File: src/rtl/img_host_pkg.sv
// img_host_pkg: shared image geometry and read-FSM state type
package img_host_pkg;
  localparam int IMG_AW = 14;
  localparam int IMG_DW = 8;
  localparam int IMG_DEPTH = 16384;
  typedef enum logic [1:0] {IDLE, READ, WAIT, RESP} rd_state_e;
endpackage

File: src/rtl/img_host_responder_if.sv
// img_host_responder_if: imgproc/SRAM-facing bus of the host responder
interface img_host_responder_if import img_host_pkg::*; ();
  logic request;
  logic [IMG_AW-1:0] orig_addr;
  logic [IMG_DW-1:0] orig_data;
  logic orig_ready;
  logic mem_rd;
  logic [IMG_AW-1:0] mem_addr;
  logic [IMG_DW-1:0] mem_rdata;
  logic imgproc_ready;
  logic [IMG_AW-1:0] imgproc_addr;
  logic [IMG_DW-1:0] imgproc_data;
  logic finish;
  logic res_we;
  logic [IMG_AW-1:0] res_addr;
  logic [IMG_DW-1:0] res_wdata;
  logic [IMG_AW:0] wr_cnt;
  logic done;
  modport slave(
    input request, orig_addr, mem_rdata, imgproc_ready, imgproc_addr, imgproc_data, finish,
    output orig_data, orig_ready, mem_rd, mem_addr, res_we, res_addr, res_wdata, wr_cnt, done
  );
  modport master(
    output request, orig_addr, mem_rdata, imgproc_ready, imgproc_addr, imgproc_data, finish,
    input orig_data, orig_ready, mem_rd, mem_addr, res_we, res_addr, res_wdata, wr_cnt, done
  );
endinterface

File: src/rtl/img_res_sink.sv
// img_res_sink: registers result writes, counts commits, flags completion
module img_res_sink import img_host_pkg::*; #(
  parameter int DEPTH = IMG_DEPTH
) (
  input  logic              clk,
  input  logic              rst,
  input  logic              imgproc_ready,
  input  logic [IMG_AW-1:0] imgproc_addr,
  input  logic [IMG_DW-1:0] imgproc_data,
  input  logic              finish,
  output logic              res_we,
  output logic [IMG_AW-1:0] res_addr,
  output logic [IMG_DW-1:0] res_wdata,
  output logic [IMG_AW:0]   wr_cnt,
  output logic              done
);
  logic res_we_d, res_we_q, done_d, done_q;
  logic [IMG_AW-1:0] res_addr_d, res_addr_q;
  logic [IMG_DW-1:0] res_wdata_d, res_wdata_q;
  logic [IMG_AW:0] wr_cnt_d, wr_cnt_q;
  // next write beat, saturating commit count and sticky completion
  always_comb begin
    res_we_d = imgproc_ready;
    res_addr_d = imgproc_ready ? imgproc_addr : res_addr_q;
    res_wdata_d = imgproc_ready ? imgproc_data : res_wdata_q;
    wr_cnt_d = (imgproc_ready && wr_cnt_q < (IMG_AW+1)'(DEPTH)) ? wr_cnt_q + 1'b1 : wr_cnt_q;
    done_d = done_q | finish;
  end
  // write-path registers
  always_ff @(posedge clk or posedge rst) begin
    if (rst) begin
      res_we_q <= 1'b0;
      res_addr_q <= '0;
      res_wdata_q <= '0;
      wr_cnt_q <= '0;
      done_q <= 1'b0;
    end else begin
      res_we_q <= res_we_d;
      res_addr_q <= res_addr_d;
      res_wdata_q <= res_wdata_d;
      wr_cnt_q <= wr_cnt_d;
      done_q <= done_d;
    end
  end
  assign res_we = res_we_q;
  assign res_addr = res_addr_q;
  assign res_wdata = res_wdata_q;
  assign wr_cnt = wr_cnt_q;
  assign done = done_q;
endmodule

File: src/rtl/img_host_responder.sv
// img_host_responder: serves imgproc source-pixel reads and forwards result writes
module img_host_responder import img_host_pkg::*; #(
  parameter int RD_LAT = 1,
  parameter int DEPTH = IMG_DEPTH
) (
  input logic clk,
  input logic rst,
  img_host_responder_if.slave bus
);
  rd_state_e state_d, state_q;
  logic [1:0] cnt_d, cnt_q;
  logic orig_ready_d, orig_ready_q, mem_rd_d, mem_rd_q;
  logic [IMG_DW-1:0] orig_data_d, orig_data_q;
  logic [IMG_AW-1:0] mem_addr_d, mem_addr_q;
  // read FSM: one SRAM strobe per request, response once the read latency has elapsed
  always_comb begin
    state_d = state_q;
    cnt_d = cnt_q;
    orig_data_d = orig_data_q;
    orig_ready_d = 1'b0;
    mem_rd_d = 1'b0;
    mem_addr_d = '0;
    case (state_q)
      IDLE: if (bus.request) begin
        state_d = READ;
        mem_rd_d = 1'b1;
        mem_addr_d = bus.orig_addr;
      end
      READ: begin
        state_d = RD_LAT == 1 ? RESP : WAIT;
        cnt_d = '0;
      end
      WAIT: begin
        state_d = cnt_q == 2'(RD_LAT - 2) ? RESP : WAIT;
        cnt_d = cnt_q + 1'b1;
      end
      RESP: begin
        state_d = IDLE;
        orig_ready_d = 1'b1;
        orig_data_d = bus.mem_rdata;
      end
      default: state_d = IDLE;
    endcase
  end
  // read-path registers
  always_ff @(posedge clk or posedge rst) begin
    if (rst) begin
      state_q <= IDLE;
      cnt_q <= '0;
      orig_data_q <= '0;
      orig_ready_q <= 1'b0;
      mem_rd_q <= 1'b0;
      mem_addr_q <= '0;
    end else begin
      state_q <= state_d;
      cnt_q <= cnt_d;
      orig_data_q <= orig_data_d;
      orig_ready_q <= orig_ready_d;
      mem_rd_q <= mem_rd_d;
      mem_addr_q <= mem_addr_d;
    end
  end
  assign bus.orig_data = orig_data_q;
  assign bus.orig_ready = orig_ready_q;
  assign bus.mem_rd = mem_rd_q;
  assign bus.mem_addr = mem_addr_q;
  img_res_sink #(.DEPTH(DEPTH)) u_sink (
    .clk(clk),
    .rst(rst),
    .imgproc_ready(bus.imgproc_ready),
    .imgproc_addr(bus.imgproc_addr),
    .imgproc_data(bus.imgproc_data),
    .finish(bus.finish),
    .res_we(bus.res_we),
    .res_addr(bus.res_addr),
    .res_wdata(bus.res_wdata),
    .wr_cnt(bus.wr_cnt),
    .done(bus.done)
  );
endmodule

File: src/flat_wrapper.sv
// flat-port wrapper written by rule: the top's interface ports become plain ports
module img_host_responder_flat import img_host_pkg::*;
#(
  parameter int RD_LAT = 1,
  parameter int DEPTH = IMG_DEPTH
)
  (clk, rst, bus_request, bus_orig_addr, bus_mem_rdata, bus_imgproc_ready, bus_imgproc_addr, bus_imgproc_data, bus_finish, bus_orig_data, bus_orig_ready, bus_mem_rd, bus_mem_addr, bus_res_we, bus_res_addr, bus_res_wdata, bus_wr_cnt, bus_done);
  img_host_responder_if bus_i ();
  input logic clk;
  input logic rst;
  input wire logic [$bits(bus_i.request)-1:0] bus_request;
  input wire logic [$bits(bus_i.orig_addr)-1:0] bus_orig_addr;
  input wire logic [$bits(bus_i.mem_rdata)-1:0] bus_mem_rdata;
  input wire logic [$bits(bus_i.imgproc_ready)-1:0] bus_imgproc_ready;
  input wire logic [$bits(bus_i.imgproc_addr)-1:0] bus_imgproc_addr;
  input wire logic [$bits(bus_i.imgproc_data)-1:0] bus_imgproc_data;
  input wire logic [$bits(bus_i.finish)-1:0] bus_finish;
  output wire logic [$bits(bus_i.orig_data)-1:0] bus_orig_data;
  output wire logic [$bits(bus_i.orig_ready)-1:0] bus_orig_ready;
  output wire logic [$bits(bus_i.mem_rd)-1:0] bus_mem_rd;
  output wire logic [$bits(bus_i.mem_addr)-1:0] bus_mem_addr;
  output wire logic [$bits(bus_i.res_we)-1:0] bus_res_we;
  output wire logic [$bits(bus_i.res_addr)-1:0] bus_res_addr;
  output wire logic [$bits(bus_i.res_wdata)-1:0] bus_res_wdata;
  output wire logic [$bits(bus_i.wr_cnt)-1:0] bus_wr_cnt;
  output wire logic [$bits(bus_i.done)-1:0] bus_done;
  assign bus_i.request = bus_request;
  assign bus_i.orig_addr = bus_orig_addr;
  assign bus_i.mem_rdata = bus_mem_rdata;
  assign bus_i.imgproc_ready = bus_imgproc_ready;
  assign bus_i.imgproc_addr = bus_imgproc_addr;
  assign bus_i.imgproc_data = bus_imgproc_data;
  assign bus_i.finish = bus_finish;
  assign bus_orig_data = bus_i.orig_data;
  assign bus_orig_ready = bus_i.orig_ready;
  assign bus_mem_rd = bus_i.mem_rd;
  assign bus_mem_addr = bus_i.mem_addr;
  assign bus_res_we = bus_i.res_we;
  assign bus_res_addr = bus_i.res_addr;
  assign bus_res_wdata = bus_i.res_wdata;
  assign bus_wr_cnt = bus_i.wr_cnt;
  assign bus_done = bus_i.done;
  img_host_responder #(.RD_LAT(RD_LAT), .DEPTH(DEPTH)) u_core (.clk(clk), .rst(rst), .bus(bus_i));
endmodule
File: config.mk
export PLATFORM = asap7
export DESIGN_NAME = img_host_responder_flat
export DESIGN_NICKNAME = d
export VERILOG_FILES = /design/src/rtl/img_host_pkg.sv /design/src/rtl/img_host_responder_if.sv /design/src/rtl/img_res_sink.sv /design/src/rtl/img_host_responder.sv /design/src/flat_wrapper.sv
export SDC_FILE = /design/constraint.sdc
export NUM_CORES = 1
export LEC_CHECK = 0
export ABC_AREA = 0
export ABC_CLOCK_PERIOD_IN_PS = 405
export BUFFER_PORTS_ARGS = -buffer_cell BUFx2_ASAP7_75t_R
export CAP_MARGIN = 0
export CORE_UTILIZATION = 45
export CORNER = TC
export CTS_CLUSTER_SIZE = 30
export DETAILED_ROUTE_END_ITERATION = 10
export PLACE_DENSITY_LB_ADDON = 0.15
export SETUP_SLACK_MARGIN = 50.0
export SLEW_MARGIN = 20
export SYNTH_ARGS = -nofsm -noshare
export SYNTH_HDL_FRONTEND = slang
export SYNTH_SLANG_ARGS = --single-unit
File: constraint.sdc
# times in ps, capacitances in fF
create_clock -name clk -period 405 [get_ports clk]
set_input_delay 121.5 -clock clk [delete_from_list [all_inputs] [get_ports clk]]
set_output_delay 121.5 -clock clk [all_outputs]
set_load 3 [all_outputs]
==> results of run 1 <==
==> cell families (layout without fill, tap and decap cells) <==
kind of cell | count (synthesis) | count (layout) | synth area share
compound gates | 38 | 38 | 0.0937
xor+xnor | 14 | 14 | 0.0556
buf+inv | 80 | 199 | 0.0940
flops | 67 | 67 | 0.609
other cells | 1 | 67 | 0.00105
simple gates | 68 | 68 | 0.147
==> through the flow <==
step	setup WS [ps]	util	hold WS (ps)	power [uW]
6_report	90.1	0.615	53.1	520
5_1_grt	77.2	0.615	49.8	541
3_5_place_dp	66.2	0.600	57.2	411
4_1_cts	87.6	0.615	53.5	523
3_3_place_gp	68.9	0.600	57.5	410
2_1_floorplan	105	-	55.2	365
==> worst register-to-register path, stage delays in order (launching register included) <==
cell and delay [ps]:
DFFASRHQNx1 86, INVx4 12, OR5x1 83, OR5x1 65
XNOR2x2 33
==> where the power goes <==
part | total [uW] | switching (uW) | internal, uW | leakage, uW
sequential | 234 | 27.8 | 207 | 0.0119
clock | 116 | 74.3 | 41.2 | 0.00150
combinational | 170 | 86.8 | 83.5 | 0.0227
total | 520 | 189 | 331 | 0.0361
==> flip-flops by register name (all words and copies together) (netlist names) <==
name / cells
u_core.bus.orig_data: 8
u_core.u_sink.res_wdata: 8
u_core.bus.mem_addr: 14
u_core.bus.orig_ready: 1
u_core.u_sink.res_we: 1
u_core.u_sink.done: 1
u_core.cnt_q: 2
u_core.state_q: 2
u_core.u_sink.res_addr: 14
u_core.u_sink.wr_cnt: 15
u_core.bus.mem_rd: 1
==> layout make-up <==
class                      count  area, um2  share of cell area
timing repair buffer         113       8.33               0.150
clock inverter                 5      0.437             0.00787
clock buffer                  11      0.933              0.0168
tie                           67       2.93              0.0528
sequential                    67       25.4               0.457
tap                           70       2.04              0.0367
multi-input combinational    120       12.3               0.222
inverter                      70       3.13              0.0564
==> cell usage in the layout, fill, tap and decap left out, types with 4 or more instances in the layout <==
| cell | synthesis | routed |
|---|---|---|
| AND2x2 | 16 | 16 |
| XNOR2x2 | 8 | 8 |
| BUFx2 | 9 | 121 |
| XNOR2x1 | 5 | 5 |
| OR4x1 | 4 | 4 |
| AND3x1 | 6 | 6 |
| OR5x1 | 4 | 4 |
| NAND2x1 | 23 | 23 |
| OA21x2 | 32 | 32 |
| INVx1 | 68 | 67 |
| TIEHIx1 | 1 | 67 |
| OR3x1 | 12 | 12 |
| DFFASRHQNx1 | 67 | 67 |
==> layer usage <==
layer | GRT usage | up-vias
M6 | 0 | 0
M1 | - | 1090
M5 | 0.0471 | 0
M4 | 0.0334 | 72
M7 | 0 | -
M2 | 0.152 | 1526
M3 | 0.134 | 185
==> worst max path at each step <==
stage,start,to,slack (ps)
floorplan,bus_imgproc_ready,u_core.u_sink.wr_cnt[11]$_DFFE_PP0P_,105
global placement,bus_imgproc_ready,u_core.u_sink.wr_cnt[13]$_DFFE_PP0P_,69
detailed placement,bus_imgproc_ready,u_core.u_sink.wr_cnt[13]$_DFFE_PP0P_,66
CTS,u_core.u_sink.wr_cnt[6]$_DFFE_PP0P_,bus_wr_cnt[6],88
global route,u_core.u_sink.wr_cnt[6]$_DFFE_PP0P_,bus_wr_cnt[6],77
finish,u_core.u_sink.wr_cnt[6]$_DFFE_PP0P_,bus_wr_cnt[6],90
==> summary.md, run 1 <==
| Metric | Value |
|---|---|
| Status | finished clean |
| DR DRC count | 0 |
| Post-synthesis sequential area ratio | 0.609 |
| Grt ovf | 0 |
| Critical Path End Type | output pin |
| CTS max path bufs | 2 |
| Placed Cells | slightly above 500 |
| FF-to-FF End | u_core.u_sink.wr_cnt[13]$_DFFE_PP0P_ |
| Post-synthesis cell area | 41.7 um2 |
| Via density | roughly 5.5 |
| Min-delay src | u_core.u_sink.wr_cnt[13]$_DFFE_PP0P_ |
| H-tree Lvls | 3 |
| Worst-path cell chain | INVx1, BUFx2 |
| Hold_buf cts | 0 |
| Worst-Margin Slew | 141 ps |
| Worst path bufs/invs | 2 |
| Vert. Die Dim | 11.6 um |
| Die X | roughly 12 um |
| Slew HR | 0.559 |
| DRT iter0 DRCs | 93 |
| Async S/R FF share, synth | 1.00 |
| Number of global-route vias before repair | 2865 |
| Starting Density | 0.462 |
| Slew Viols, Final | 0 |
| Synth top area share | 0.609 |
| Reg-to-reg startpoint | u_core.u_sink.wr_cnt[14]$_DFFE_PP0P_ |
| DR WL/cell | 1.48 um |
| Post-CTS sizing | 0 |
| Top fanout value on the critical path | 4 |
| Max rail drop VDD | 2.24 mV |
| Reg2Reg Setup Slack | 112 ps |
| Setup Skew | 7.28 ps |
| Post-CTS setup buffers | 0 |
| Final WL | 776 um |
| CTS Buf Count | 9 |
| Achievable Freq | 3180 MHz |
| Fin crit period | 315 ps |
| Placed cell area | 54.2 um2 |
| WP depth | 2 |
| Die area | 135 um2 |
| Yosys top cell by area | DFFASRHQNx1 |
| Hold path endpoint | u_core.u_sink.wr_cnt[14]$_DFFE_PP0P_ |
| Post-DRT Antenna Nets | 0 |
| Layout net count | 497 |
| # clock sinks | 67 |
| M4 WL | 82 um |
| Most used DFF post-synth | DFFASRHQNx1 |
| Share of cells above drive strength 1 | 0.424 |
| R2R depth | 4 |
| Worst endpoint data arrival time | between 150 and 200 ps |
| Clk root buf | BUFx2 |
| Count leader, synth | INVx1 |
| TritonRoute pass-1 iters | 2 |
| Unique masters post-synth | 21 |
| CTS tree | built |
| Crit Path Category | reg -> out |
| Synth warn | 1 |
| Startpoint Class | register |
| M2 Routed Length | 288 um |
| First-pass GRT wire length | roughly 1300 um |
| Largest net degree at the start of global routing | 45 |
| Setup violations, final | 0 |
| Crit path required time | 284 ps |
| Critical Path Max Stage Delay | 77 ps |
| CP max-delay cell | DFFASRHQNx1 |
| Max Used Layer | M5 |
| Vias | 2873 |
| Pwr Density | approximately 9400 nW/um2 |
| Input/output buffers | 111 |
| M3 WL | 332 um |
| Max cap viols | 0 |
| Yosys reg bits | 67 |
| Leakage power | 0.0361 uW |
| Worst-Skew Late Latency | 65 ps |
| Inserted Diodes | 0 |
| CORE AREA | 90.3 um2 |
| Final hold violations | 0 |
| Layout Cells excl Fill | 523 |
| Setup TNS | 0 ps |
| Synth Instances | 268 |
| Worst hold path type | reg -> reg |
| Area grow syn2layout | 33.2% |
| Hold depth | 1 |
| RSZ-0062 raised after global routing | no |
| Synth area leaders | DFFASRHQNx1 (61%), OA21x2 (7.8%), INVx1 (7.1%) |
| Post-DP HPWL | 588 um |
| Average cell area after synthesis | 0.156 um2 |
| Critical path's top delay family | flip-flops |
| Tcrit/Tclk final | 0.778 |
| Layout fillers | 540 |
| Commonest cells in the netlist | INVx1 (68), DFFASRHQNx1 (67), OA21x2 (32) |
| Fin area | about 56 um2 |
| GRT Util Overall | 0.0735 |
| # IOs | 112 |
| RePlAce Congestion | 0.528 |
| Register clock-pin slew on the reported worst setup and hold paths | 36 ps |
| Row cnt | 35 |
Power figures use the tool's default switching activity.
==> run 2, diff against run 1 <==
--- a/config.mk
+++ b/config.mk
@@ -6,7 +6,7 @@
 export NUM_CORES = 1
 export LEC_CHECK = 0
 export ABC_AREA = 0
-export ABC_CLOCK_PERIOD_IN_PS = 405
+export ABC_CLOCK_PERIOD_IN_PS = 300
 export BUFFER_PORTS_ARGS = -buffer_cell BUFx2_ASAP7_75t_R
 export CAP_MARGIN = 0
 export CORE_UTILIZATION = 45
==> constraint.sdc (replaced) <==
# times in ps, capacitances in fF
create_clock -name clk -period 300 [get_ports clk]
set_input_delay 90 -clock clk [delete_from_list [all_inputs] [get_ports clk]]
set_output_delay 90 -clock clk [all_outputs]
set_load 3 [all_outputs]
==> run 2 against run 1 <==
  * Critical path depth unchanged
  * Cell area grew 15%
  * Global-route usage up 0.30 points
  * Utilization increased by 9.0 points
  * Clock power increased by 53%
  * Sequential share of layout area decreased by 5.8 points
  * Register-to-register slack got worse by 82 ps
  * Hold slack got worse by 11 ps
  * Largest power group unchanged
==> summary.md, run 2 (synthesis results as in run 1) <==
| Metric | Value |
|---|---|
| Critical Path End Type | output pin |
| CTS tree | built |
| Critical Path Max Stage Delay | roughly 76 ps |
| Switch share | 0.323 |
| Worst-Margin Slew | 134 ps |
| Worst endpoint data arrival time | 184 ps |
| Largest net degree at the start of global routing | 68 |
| Gate power share | 0.382 |
| Final hold violations | 0 |
| Commonest cells after routing, fill and taps aside | BUFx3 (123), DFFASRHQNx1 (67), TIEHIx1 (67) |
| Vias | 3122 |
| CP max-delay cell | DFFASRHQNx1 |
| Post-DRT Antenna Nets | 0 |
| Layout fillers | 497 |
| RSZ-0062 raised after global routing | yes |
| M4 Track Usage GR | 0.0328 |
| Reg2Reg Setup Slack | around 30 ps |
| Setup Skew | 6.02 ps |
| Seq. cell area | 25.4 um2 |
| Share of cells above drive strength 1 | 0.511 |
| Pint | 522 uW |
| Worst-Skew Late Latency | between 60 and 70 ps |
| CTS max path bufs | 2 |
| Max cap viols | 0 |
| Max reg flops | 15 |
| Leakage power | 0.0494 uW |
| Number of global-route vias before repair | 2969 |
| DR DRC count | 0 |
| # clock sinks | between 60 and 70 |
| FF-to-FF End | u_core.u_sink.wr_cnt[8]$_DFFE_PP0P_ |
| Clk pwr share | 0.229 |
| Startpoint Class | register |
| Register clock-pin slew on the reported worst setup and hold paths | approximately 32 ps |
| Area grow syn2layout | 52.6% |
| Post-DP HPWL | 565 um |
| Setup TNS | 0 ps |
| Worst hold path type | in -> reg |
| Max rail drop VDD | 3.78 mV |
| Sequential Power Share | 0.389 |
| Area of the multi-input gates | 12.4 um2 |
| Crit Path Category | reg -> out |
| Top fanout value on the critical path | 4 |
| Hold path endpoint | u_core.bus.mem_addr[9]$_DFF_PP0_ |
| Worst-path cell chain | INVx1, BUFx3 |
| Die area | 135 um2 |
| GRT Util Overall | 0.0766 |
| # IOs | 112 |
| Pwr Density | 12100 nW/um2 |
| H-tree Lvls | 3 |
| Hold depth | 2 |
| Slew HR | 0.580 |
| CTS Buf Count | 9 |
| Layout net count | 565 |
| Vert. Die Dim | 11.6 um |
| Critical path's top delay family | flip-flops |
| RePlAce Congestion | 0.513 |
| Inserted Diodes | 0 |
| Clk root buf | BUFx2 |
| CORE AREA | 90.3 um2 |
| DR WL/cell | 1.41 um |
| Grt ovf | 0 |
| Slew Viols, Final | 0 |
| Via density | approximately 5.3 |
| Grt M2 use | 0.160 |
| Min-delay src | bus_orig_addr[9] |
| Row cnt | 35 |
| Switch Pwr | 249 uW |
| Most common cell after layout, fill and taps aside | BUFx3 |
| Fin crit period | 274 ps |
| Achievable Freq | 3650 MHz |
| TritonRoute pass-1 iters | 4 |
| Die X | 11.6 um |
| Setup WS post-layout | 26.1 ps |
| Worst path bufs/invs | 2 |
| Crit path required time | 210 ps |
| Final WL | between 800 and 900 um |
| Starting Density | 0.462 |
| Reg-to-reg startpoint | u_core.u_sink.wr_cnt[1]$_DFFE_PP0P_ |
| Input/output buffers | ~110 |
| Tcrit/Tclk final | 0.913 |
| DRT iter0 DRCs | 87 |
| Setup violations, final | 0 |
| R2R depth | 5 |
| First-pass GRT wire length | 1340 um |
| Status | finished clean |
| Most crowded layer after global routing | M2 |
| M3 Usage GRT | 0.148 |
| Pre-CTS setup slack | -15.6 ps |
==> run 2: cell type report <==
| class | count | area share |
|---|---|---|
| clock buffers | 16 | 0.0256 |
| well taps | 70 | 0.0321 |
| multi-input cells | 120 | 0.194 |
| inverters | 70 | 0.0563 |
| tie cells | 67 | 0.0460 |
| flip-flops and latches | 67 | 0.399 |
| repair buffers | 181 | 0.247 |
==> run 2: stage by stage <==
step,utilization,instance area [um2],power [uW],hold WS (ps),instances
detailed placement,0.610,55.1,560,58.2,513
finish,0.705,63.7,771,42.2,591
floorplan,-,45.0,493,55.2,334
global placement,0.610,55.1,558,57.3,513
global route,0.705,63.7,800,35.8,591
CTS,0.680,61.4,762,40.3,570
==> run 2: power groups by stage <==
| stage | registers (uW) | clock network [uW] | logic, uW |
|---|---|---|---|
| after CTS | 300 | 179 | 284 |
| after global routing | 302 | 188 | 310 |
| after detailed placement | 309 | 0 | 251 |
| final | 300 | 177 | 294 |
| after floorplan | 306 | 0 | 187 |
| after global placement | 308 | 0 | 250 |
==> run 2: timing repair <==
item | CTS | global route
setup endpoints to repair | 53 | 72
cloned | 0 | 0
pin swaps | 4 | 4
setup buffers | 41 | 21
resized for setup | 58 | 21
hold buffers | 0 | 0
==> run 2: worst max-delay path by stage <==
| stage | end | start | slack [ps] | cells past startpoint |
|---|---|---|---|---|
| 2_1_floorplan | u_core.u_sink.wr_cnt[11]$_DFFE_PP0P_ | bus_imgproc_ready | 38 | 5 |
| 3_3_place_gp | u_core.u_sink.wr_cnt[10]$_DFFE_PP0P_ | bus_imgproc_ready | -14 | 6 |
| 3_5_place_dp | u_core.u_sink.wr_cnt[10]$_DFFE_PP0P_ | bus_imgproc_ready | -16 | 6 |
| 4_1_cts | bus_wr_cnt[9] | u_core.u_sink.wr_cnt[9]$_DFFE_PP0P_ | 28 | 2 |
| 5_1_grt | bus_wr_cnt[9] | u_core.u_sink.wr_cnt[9]$_DFFE_PP0P_ | 18 | 2 |
| 6_report | bus_wr_cnt[9] | u_core.u_sink.wr_cnt[9]$_DFFE_PP0P_ | 26 | 2 |
==> run 2: layer usage <==
metal / wire length (um) / share of wire
M3: 405 / 0.49
M2: 286 / 0.34
M4: 84 / 0.10
M6: 0 / 0
M7: 0 / 0
M5: 56 / 0.067
==> run 3, diff against run 2 <==
--- a/config.mk
+++ b/config.mk
@@ -6,11 +6,12 @@
 export NUM_CORES = 1
 export LEC_CHECK = 0
 export ABC_AREA = 0
-export ABC_CLOCK_PERIOD_IN_PS = 300
+export ABC_CLOCK_PERIOD_IN_PS = 305
 export BUFFER_PORTS_ARGS = -buffer_cell BUFx2_ASAP7_75t_R
 export CAP_MARGIN = 0
 export CORE_UTILIZATION = 45
 export CORNER = TC
+export CTS_BUF_LIST = BUFx8_ASAP7_75t_R
 export CTS_CLUSTER_SIZE = 30
 export DETAILED_ROUTE_END_ITERATION = 10
 export PLACE_DENSITY_LB_ADDON = 0.15
==> constraint.sdc (replaced) <==
# times in ps, capacitances in fF
create_clock -name clk -period 305 [get_ports clk]
set_input_delay 91.5 -clock clk [delete_from_list [all_inputs] [get_ports clk]]
set_output_delay 91.5 -clock clk [all_outputs]
set_load 3 [all_outputs]
==> run 3 against run 2 <==
  * First-iteration DRC count down 15%
  * Hold slack gained 16 ps
  * Global-route usage down 0.39 points
  * Routed wire length shrank 7.9%
  * Flip-flop and latch count stayed put
  * Critical path depth increased by 2
  * Largest power group unchanged
  * Die area stayed put
  * Combinational power decreased by 14%
  * Critical path type is now reg -> reg
==> summary.md, run 3 (synthesis results as in run 1) <==
| Metric | Value |
|---|---|
| Top fanout value on the critical path | 7 |
| M2 Routed Length | 287 um |
| Achievable Freq | about 4000 MHz |
| Via density | 5.39 |
| Gate power share | 0.329 |
| CTS max path bufs | 2 |
| Setup Skew | 3.43 ps |
| Post-DRT Antenna Nets | 0 |
| Crit path required time | 338 ps |
| Max rail drop VDD | around 3.9 mV |
| Worst endpoint data arrival time | 288 ps |
| Slew Viols, Final | 0 |
| Max cap viols | 0 |
| DR DRC count | 0 |
| Final WL | 767 um |
| TritonRoute pass-1 iters | 3 |
| GRT Util Overall | 0.0726 |
| DR WL/cell | 1.40 um |
| Vert. Die Dim | 11.6 um |
| Leakage power | 0.0414 uW |
| Largest net degree at the start of global routing | about 70 |
| Pwr Density | between 10000 and 15000 nW/um2 |
| Worst-Skew Late Latency | 52 ps |
| Area grow syn2layout | 41.5% |
| Sequential Power Share | 0.391 |
| Status | finished clean |
| Layout net count | 521 |
| Grt ovf | 0 |
| DRT iter0 DRCs | 74 |
| CTS Buf Count | 9 |
| CTS tree | built |
| Most common cell after layout, fill and taps aside | BUFx2 |
| Tcrit/Tclk final | 0.836 |
| Min-delay src | bus_orig_addr[6] |
| Number of global-route vias before repair | 2750 |
| Share of cells above drive strength 1 | 0.460 |
| RSZ-0062 raised after global routing | yes |
| Inserted Diodes | 0 |
| Setup violations, final | 0 |
| Starting Density | 0.462 |
| # IOs | 112 |
| Final hold violations | 0 |
| Switch share | 0.318 |
| Worst-Margin Slew | 148 ps |
| Setup TNS | 0 ps |
| Commonest cells after routing, fill and taps aside | BUFx2 (103), DFFASRHQNx1 (67), TIEHIx1 (67) |
| Die area | around 140 um2 |
| RePlAce Congestion | 0.522 |
| CP startpoint | u_core.u_sink.wr_cnt[0]$_DFFE_PP0P_ |
| Worst hold slack | 58.6 ps |
| M4 WL | 83 um |
| Critical Path End Type | register |
| Input/output buffers | 111 |
| Clk root buf | BUFx8 |
| M3 WL | roughly 340 um |
| H-tree Lvls | 3 |
| Fin crit period | 255 ps |
| Reg2Reg Setup Slack | 50 ps |
| First-pass GRT wire length | 1280 um |
| Die X | 11.6 um |
| Crit Path Category | reg -> reg |
| Register clock-pin slew on the reported worst setup and hold paths | 15 ps |
| Post-DP HPWL | 576 um |
| Switch Pwr | 244 uW |
| Startpoint Class | register |
| Clk pwr share | 0.280 |
| Max reg flops | 15 |
| Pint | 522 uW |
| # clock sinks | 67 |
| Final core occ | 0.653 |
| Vias | 2942 |
| Worst hold path type | in -> reg |
| Reg-to-reg startpoint | u_core.u_sink.wr_cnt[0]$_DFFE_PP0P_ |
| CORE AREA | around 90 um2 |
| Row cnt | 35 |
| Slew HR | 0.538 |
-- run 3: cell count changes in the layout (fill, tap and decap cells not counted), moves of 2 or more --
cell,change
BUFx10,-2
BUFx8,+9
BUFx3,-90
BUFx6f,-9
INVx2,+2
BUFx2,+43
-- run 3: path summary, 6_finish.rpt --
kind,cells after the start,endpoint
min reg2reg,2,u_core.u_sink.res_wdata[4]$_DFFE_PP0P_
max reg2reg,4,u_core.u_sink.wr_cnt[13]$_DFFE_PP0P_
max in group asynchronous,3,u_core.bus.orig_data[2]$_DFFE_PP0P_
max,4,u_core.u_sink.wr_cnt[13]$_DFFE_PP0P_
min in group asynchronous,3,u_core.bus.mem_addr[2]$_DFF_PP0_
min,2,u_core.bus.mem_addr[6]$_DFF_PP0_
-- run 3: worst max-delay path, stage by stage, from the launching register on --
cell	delay, ps
DFFASRHQNx1	63
BUFx3	26
OR5x1	58
OR5x1	57
XNOR2x2	33
-- run 3: power groups by stage --
stage	clock (uW)	combinational (uW)	sequential, uW
after floorplan	0	184	301
after global placement	0	247	303
after detailed placement	0	249	304
after CTS	216	252	299
after global routing	225	266	301
final	214	252	299
-- run 3: what timing repair did --
| action | 4_1_cts | 5_1_grt |
|---|---|---|
| endpoints found under the hold margin | 0 | 0 |
| pin swaps | 0 | 1 |
| gates resized for setup | 6 | 8 |
| setup buffers | 11 | 8 |
| hold buffers | 0 | 0 |
| setup endpoints to repair | 14 | 18 |
| gates cloned | 0 | 0 |
-- run 3: final cells by class --
cell class / instances / area [um2]
clock buffer: 11 / 1.92
clock inverter: 4 / 0.219
fill: 495 / 31.3
inverter: 70 / 3.60
multi-input combinational: 120 / 12.3
sequential: 67 / 25.4
tap: 70 / 2.04
tie: 67 / 2.93
timing repair buffer: 137 / 10.5
-- run 3: through the flow --
| stage | cells | power [uW] | setup WS, ps | instance area, um2 |
|---|---|---|---|---|
| finish | 546 | 765 | 50.1 | 59.0 |
| global route | 546 | 793 | 44.0 | 59.0 |
| CTS | 538 | 768 | 48.4 | 58.2 |
| detailed placement | 512 | 552 | -10.0 | 55.0 |
| global placement | 512 | 549 | -7.37 | 55.0 |
| floorplan | 334 | 485 | 41.4 | 45.0 |
-- run 3: layer usage --
metal | share of wire | global-route usage | up-vias
M1 | - | - | 1137
M2 | 0.37 | 0.162 | 1549
M3 | 0.44 | 0.133 | 191
M4 | 0.11 | 0.0319 | 65
M5 | 0.073 | 0.0352 | 0
M6 | 0 | 0 | 0
M7 | 0 | 0 | -
